$ cat src/rtl/exu_wb_arb.sv
// exu_wb_arb -- write-back arbiter for the execution units.
//
// Each of the four result sources (alu, mul, div, lsu) owns a one-entry
// holding buffer. Every cycle, the oldest valid buffer (by wrapping
// instruction tag) is granted. Its result is written to the register file
// through registered outputs one cycle later. Results for x0 still use their
// grant slot, but they never assert the write enable.
//
// Ports
//   clk, rstn                         clock, asynchronous active-low reset
//   <s>_valid/_rd_addr/_data/_tag     result offered by source s
//   <s>_ready                         result accepted this cycle (combinational)
//   exu_wb_rd_wr_en/_rd_addr/_data    registered register-file write port
//   exu_wb_stall                      two or more buffers currently occupied
module exu_wb_arb #(
  parameter int XLEN                = 32,
  parameter int REG_FILE_ADDR_WIDTH = 5,
  parameter int TAG_WIDTH           = 8
) (
  input  logic                           clk,
  input  logic                           rstn,
  input  logic                           alu_valid,
  input  logic [REG_FILE_ADDR_WIDTH-1:0] alu_rd_addr,
  input  logic [XLEN-1:0]                alu_data,
  input  logic [TAG_WIDTH-1:0]           alu_tag,
  output logic                           alu_ready,
  input  logic                           mul_valid,
  input  logic [REG_FILE_ADDR_WIDTH-1:0] mul_rd_addr,
  input  logic [XLEN-1:0]                mul_data,
  input  logic [TAG_WIDTH-1:0]           mul_tag,
  output logic                           mul_ready,
  input  logic                           div_valid,
  input  logic [REG_FILE_ADDR_WIDTH-1:0] div_rd_addr,
  input  logic [XLEN-1:0]                div_data,
  input  logic [TAG_WIDTH-1:0]           div_tag,
  output logic                           div_ready,
  input  logic                           lsu_valid,
  input  logic [REG_FILE_ADDR_WIDTH-1:0] lsu_rd_addr,
  input  logic [XLEN-1:0]                lsu_data,
  input  logic [TAG_WIDTH-1:0]           lsu_tag,
  output logic                           lsu_ready,
  output logic                           exu_wb_rd_wr_en,
  output logic [REG_FILE_ADDR_WIDTH-1:0] exu_wb_rd_addr,
  output logic [XLEN-1:0]                exu_wb_data,
  output logic                           exu_wb_stall
);

  localparam int NSRC = 4;  // index order alu=0, mul=1, div=2, lsu=3

  // a is older than b when the wrapped difference a-b is "negative"
  function automatic logic is_older(input logic [TAG_WIDTH-1:0] a,
                                    input logic [TAG_WIDTH-1:0] b);
    logic [TAG_WIDTH-1:0] diff;
    diff = a - b;
    return diff[TAG_WIDTH-1];
  endfunction

  logic [NSRC-1:0]                in_valid_s;
  logic [REG_FILE_ADDR_WIDTH-1:0] in_rd_s   [NSRC];
  logic [XLEN-1:0]                in_data_s [NSRC];
  logic [TAG_WIDTH-1:0]           in_tag_s  [NSRC];

  logic [NSRC-1:0]                buf_valid_q, buf_valid_d;
  logic [REG_FILE_ADDR_WIDTH-1:0] buf_rd_q   [NSRC];
  logic [REG_FILE_ADDR_WIDTH-1:0] buf_rd_d   [NSRC];
  logic [XLEN-1:0]                buf_data_q [NSRC];
  logic [XLEN-1:0]                buf_data_d [NSRC];
  logic [TAG_WIDTH-1:0]           buf_tag_q  [NSRC];
  logic [TAG_WIDTH-1:0]           buf_tag_d  [NSRC];

  logic [NSRC-1:0]                grant_s, ready_s, xfer_s;
  logic                           found_s, wins_s, any_grant_s;
  logic [REG_FILE_ADDR_WIDTH-1:0] gnt_rd_s;
  logic [XLEN-1:0]                gnt_data_s;

  logic                           wr_en_q, wr_en_d;
  logic [REG_FILE_ADDR_WIDTH-1:0] wb_rd_q, wb_rd_d;
  logic [XLEN-1:0]                wb_data_q, wb_data_d;

  assign in_valid_s = {lsu_valid, div_valid, mul_valid, alu_valid};
  assign in_rd_s[0] = alu_rd_addr;  assign in_data_s[0] = alu_data;  assign in_tag_s[0] = alu_tag;
  assign in_rd_s[1] = mul_rd_addr;  assign in_data_s[1] = mul_data;  assign in_tag_s[1] = mul_tag;
  assign in_rd_s[2] = div_rd_addr;  assign in_data_s[2] = div_data;  assign in_tag_s[2] = div_tag;
  assign in_rd_s[3] = lsu_rd_addr;  assign in_data_s[3] = lsu_data;  assign in_tag_s[3] = lsu_tag;

  // Oldest-first selection. A buffer wins if it beats every other valid
  // buffer. Equal tags are broken by index, with the higher index winning.
  // The fallback only matters for tag sets that span more than half the tag
  // space. In that case, no total age order exists, and the fallback avoids
  // a deadlock.
  always_comb begin
    grant_s = '0;
    found_s = 1'b0;
    wins_s  = 1'b0;
    for (int i = NSRC - 1; i >= 0; i--) begin
      wins_s = buf_valid_q[i];
      for (int j = 0; j < NSRC; j++) begin
        if (j != i && buf_valid_q[j] &&
            !(is_older(buf_tag_q[i], buf_tag_q[j]) ||
              (buf_tag_q[i] == buf_tag_q[j] && i > j))) begin
          wins_s = 1'b0;
        end else begin
          wins_s = wins_s;
        end
      end
      if (wins_s && !found_s) begin
        grant_s[i] = 1'b1;
        found_s    = 1'b1;
      end else begin
        grant_s[i] = grant_s[i];
      end
    end
    for (int i = NSRC - 1; i >= 0; i--) begin
      if (buf_valid_q[i] && !found_s) begin
        grant_s[i] = 1'b1;
        found_s    = 1'b1;
      end else begin
        grant_s[i] = grant_s[i];
      end
    end
  end

  // Payload of the granted buffer (one-hot mux)
  always_comb begin
    gnt_rd_s   = '0;
    gnt_data_s = '0;
    for (int i = 0; i < NSRC; i++) begin
      if (grant_s[i]) begin
        gnt_rd_s   = buf_rd_q[i];
        gnt_data_s = buf_data_q[i];
      end else begin
        gnt_rd_s   = gnt_rd_s;
        gnt_data_s = gnt_data_s;
      end
    end
  end

  assign any_grant_s = |grant_s;
  // A buffer that is being drained this cycle can accept a refill on the same edge
  assign ready_s     = ~buf_valid_q | grant_s;
  assign xfer_s      = in_valid_s & ready_s;

  // Buffer next state: refill wins over clear, otherwise hold
  always_comb begin
    for (int i = 0; i < NSRC; i++) begin
      if (xfer_s[i]) begin
        buf_valid_d[i] = 1'b1;
        buf_rd_d[i]    = in_rd_s[i];
        buf_data_d[i]  = in_data_s[i];
        buf_tag_d[i]   = in_tag_s[i];
      end else begin
        buf_valid_d[i] = buf_valid_q[i] & ~grant_s[i];
        buf_rd_d[i]    = buf_rd_q[i];
        buf_data_d[i]  = buf_data_q[i];
        buf_tag_d[i]   = buf_tag_q[i];
      end
    end
  end

  // Write port next state; x0 results consume the slot without writing
  always_comb begin
    if (any_grant_s) begin
      wr_en_d   = (gnt_rd_s != '0);
      wb_rd_d   = gnt_rd_s;
      wb_data_d = gnt_data_s;
    end else begin
      wr_en_d   = 1'b0;
      wb_rd_d   = wb_rd_q;
      wb_data_d = wb_data_q;
    end
  end

  // State registers
  always_ff @(posedge clk or negedge rstn) begin
    if (!rstn) begin
      buf_valid_q <= '0;
      for (int i = 0; i < NSRC; i++) begin
        buf_rd_q[i]   <= '0;
        buf_data_q[i] <= '0;
        buf_tag_q[i]  <= '0;
      end
      wr_en_q   <= 1'b0;
      wb_rd_q   <= '0;
      wb_data_q <= '0;
    end else begin
      buf_valid_q <= buf_valid_d;
      for (int i = 0; i < NSRC; i++) begin
        buf_rd_q[i]   <= buf_rd_d[i];
        buf_data_q[i] <= buf_data_d[i];
        buf_tag_q[i]  <= buf_tag_d[i];
      end
      wr_en_q   <= wr_en_d;
      wb_rd_q   <= wb_rd_d;
      wb_data_q <= wb_data_d;
    end
  end

  assign alu_ready       = ready_s[0];
  assign mul_ready       = ready_s[1];
  assign div_ready       = ready_s[2];
  assign lsu_ready       = ready_s[3];
  assign exu_wb_rd_wr_en = wr_en_q;
  assign exu_wb_rd_addr  = wb_rd_q;
  assign exu_wb_data     = wb_data_q;
  // Clearing the lowest set bit leaves something only if two or more are set
  assign exu_wb_stall    = ((buf_valid_q & (buf_valid_q - 4'd1)) != 4'd0);

endmodule

$ cat config.mk
export PLATFORM = asap7
export DESIGN_NAME = exu_wb_arb
export DESIGN_NICKNAME = d
export VERILOG_FILES = /design/src/rtl/exu_wb_arb.sv
export SDC_FILE = /design/constraint.sdc
export NUM_CORES = 1
export LEC_CHECK = 0
export BUFFER_PORTS_ARGS = -buffer_cell BUFx2_ASAP7_75t_R
export CAP_MARGIN = 20
export CORE_MARGIN = 1
export CORE_UTILIZATION = 45
export CORNER = TC
export DETAILED_ROUTE_END_ITERATION = 10
export PLACE_DENSITY = 0.63
export SKIP_LAST_GASP = 1
export SLEW_MARGIN = 25
export SYNTH_ARGS = -nofsm -noshare
export SYNTH_HDL_FRONTEND = slang
export SYNTH_SLANG_ARGS = --single-unit
export TNS_END_PERCENT = 10
$ cat constraint.sdc
# times in ps, capacitances in fF
create_clock -name clk -period 785 [get_ports clk]
set_input_delay 78.5 -clock clk [delete_from_list [all_inputs] [get_ports clk]]
set_output_delay 78.5 -clock clk [all_outputs]
set_load 2 [all_outputs]
==> flow_summary.json <==
{
  "die_h_um": 22.46,
  "clock_latency_ps": 102,
  "worst_pin_slew_ps": 223.0,
  "avgSynthCellArea_um2": 0.1447,
  "finalCriticalPeriod_ps": 690.5,
  "whs_ps": 7.981,
  "synthToLayoutAreaGrowth_pct": 18.41,
  "wl_per_cell_um": 2.640,
  "critPathMaxFanout": 29,
  "hpwl_mm": 3.560,
  "cts_setup_buffers": 0,
  "place_ws_ps": 146.4,
  "grt_pass1_wl_mm": 7.527,
  "initial_core_util_pct": 45.59,
  "clock_path_buffers": 3,
  "crit_chain": "INVx1 -> OA211x2 -> OA31x2 -> OR4x1 -> OA211x2 -> OA211x2 -> AOI22x1 -> AO21x2 -> BUFx2",
  "hold_viol": 0,
  "diodes": 0,
  "ys_warn_count": 1,
  "min_path_type": "input port to flop",
  "layout-drive-gt1-share_pct": 38.07,
  "cts_tree": "built",
  "cp.arrival_ps": 612,
  "setup_viol": 0,
  "cp_common_cell": "OA211x2",
  "die_area_um2": 504.6,
  "drtAntennaViolNets": 0,
  "synthCells": 1302,
  "rows": 75,
  "synthTopCellsByArea": "DFFASRHQNx1, AND3x1, AO21x2, INVx1, NAND2x1",
  "drv_slew": 0,
  "portBuffers": 228,
  "drt_iter0_drc": 467,
  "yosysSeqAreaShare_pct": 44.66,
  "numCtsBuffers": 28,
  "place.gp.congestion": 0.6002,
  "vias": 14510,
  "finalNetCount": 1931,
  "root_buffer": "BUFx4",
  "synth-async-reset-ratio_pct": 100.0,
  "routed_wl_mm": 5.056,
  "run_status": "finished clean",
  "synth.top_cell.area_share_pct": 44.66,
  "start_kind": "flop",
  "layout_setup_ws_ps": 94.55,
  "overflow": 0,
  "die_w_um": 22.46,
  "skew_ps": 7.474,
  "netlist_area_um2": 188.4,
  "core_area_um2": 413.3,
  "cp_slowest_cell": "DFFASRHQNx1",
  "finalCritPeriodShare_pct": 87.96,
  "cpPeakStageDelay_ps": 99,
  "first_pass_iters": 4,
  "worstPathRequired_ps": 707,
  "finalSetupTns_ps": 0,
  "synth_seq_cells": 222,
  "maxSlewHeadroom_pct": 30.31,
  "cts_sinks": 222,
  "groute.usage.overall_pct": 11.79,
  "htreeDepth": 1,
  "grt_max_degree": 151,
  "drc_errors": 0,
  "post-synth-top-count-cell": "DFFASRHQNx1",
  "synth-main-ff-cell": "DFFASRHQNx1",
  "ys_types": 49,
  "fmax_ghz": 1.448,
  "path_clk_slew_ps": 17,
  "yosysTopAreaCell": "DFFASRHQNx1",
  "fillers": 2240,
  "rsz0062_at_grt": "no",
  "viasPerCell": 7.575,
  "worstSetupPathType": "flop to output port",
  "drv_cap": 0,
  "grt_pass1_vias": 12790,
  "yosys-top-cells-count": "DFFASRHQNx1, INVx1, AND3x1",
  "ios": 229,
  "crit_path_end_kind": "output port"
}
[layout make-up]
cell class	instances	area, um2	area share (%)
multi-input cells	784	86.91	38.95
flip-flops and latches	222	84.16	37.72
repair buffers	294	22.25	9.972
tie cells	222	9.710	4.352
inverters	193	8.529	3.823
clock buffers	47	6.940	3.110
well taps	150	4.374	1.960
clock inverters	3	0.2479	0.1111
[layout by cell type (no fill, tap or decap), types with 39 or more instances in the layout]
| cell type | count |
|---|---|
| BUFx2 | 289 |
| DFFASRHQNx1 | 222 |
| TIEHIx1 | 222 |
| INVx1 | 188 |
| AND3x1 | 137 |
| NAND2x1 | 86 |
| AO21x2 | 82 |
| AO21x1 | 75 |
| OA21x2 | 61 |
| AND2x2 | 42 |
| AO221x1 | 39 |
[metal layers]
| metal | track usage, % | wire, um | part of all wire (%) | vias to the layer above |
|---|---|---|---|---|
| M1 | - | - | - | 5147 |
| M3 | 22.68 | 2328 | 46 | 1161 |
| M4 | 2.950 | 652 | 13 | 158 |
| M7 | 0 | 0 | 0 | - |
| M2 | 29.91 | 1897 | 38 | 8041 |
| M6 | 0 | 0 | 0 | 0 |
| M5 | 2.448 | 178 | 3.5 | 0 |
[critical path: cells and delay by family (launching register included)]
kind                   cells  cell delay [ps]
buffers and inverters      2               81
AOI/OAI and AO/OA          6              279
DFF                        1               99
and+or+nand+nor            1               36
[timing repair]
| action | in CTS | in global routing |
|---|---|---|
| hold endpoints to repair | 119 | 7 |
| hold buffers | 49 | 2 |
| gates resized for setup | 0 | 0 |
[registers in the layout, indices dropped and copies added (netlist names)]
signal           cells
buf_rd_q            20
exu_wb_rd_wr_en      1
exu_wb_data         32
buf_data_q         128
buf_tag_q           32
exu_wb_rd_addr       5
buf_valid_q          4
[cells by family (layout without fill, tap and decap cells)]
| group | after synthesis | in the layout | share of synthesized area, % |
|---|---|---|---|
| AND/OR/NAND/NOR | 322 | 322 | 15.73 |
| adder cells (fa/ha/maj) | 3 | 3 | 0.2089 |
| XOR/XNOR | 52 | 52 | 4.449 |
| flip-flops | 222 | 222 | 44.66 |
| other | 1 | 222 | 0.02321 |
| AO/OA/AOI/OAI | 407 | 407 | 25.73 |
| buffers and inverters | 295 | 537 | 9.200 |
[final timing paths]
path                                       end  slack, ps           start  cells past startpoint
max in group asynchronous        buf_data_q[4]        601            rstn                      4
worst max-delay path                 alu_ready         95    buf_tag_q[9]                      9
min in group asynchronous        buf_tag_q[17]         13            rstn                      3
worst min register to register  buf_data_q[64]         70  buf_data_q[64]                      2
worst min-delay path              buf_rd_q[12]          8  mul_rd_addr[2]                      3
worst max register to register  buf_data_q[57]        127   buf_tag_q[20]                     10
[per-stage QoR]
step | instance area, um2 | cells | utilization (%)
final | 223.1 | 1915 | 53.98
after global routing | 223.1 | 1915 | 53.98
after global placement | 211.7 | 1812 | 51.23
after detailed placement | 211.7 | 1812 | 51.23
after CTS | 222.5 | 1911 | 53.83
after floorplan | 198.1 | 1523 | -
Power is not shown: default switching activity piles up to over one toggle a cycle in this logic, so the estimate is an artifact.
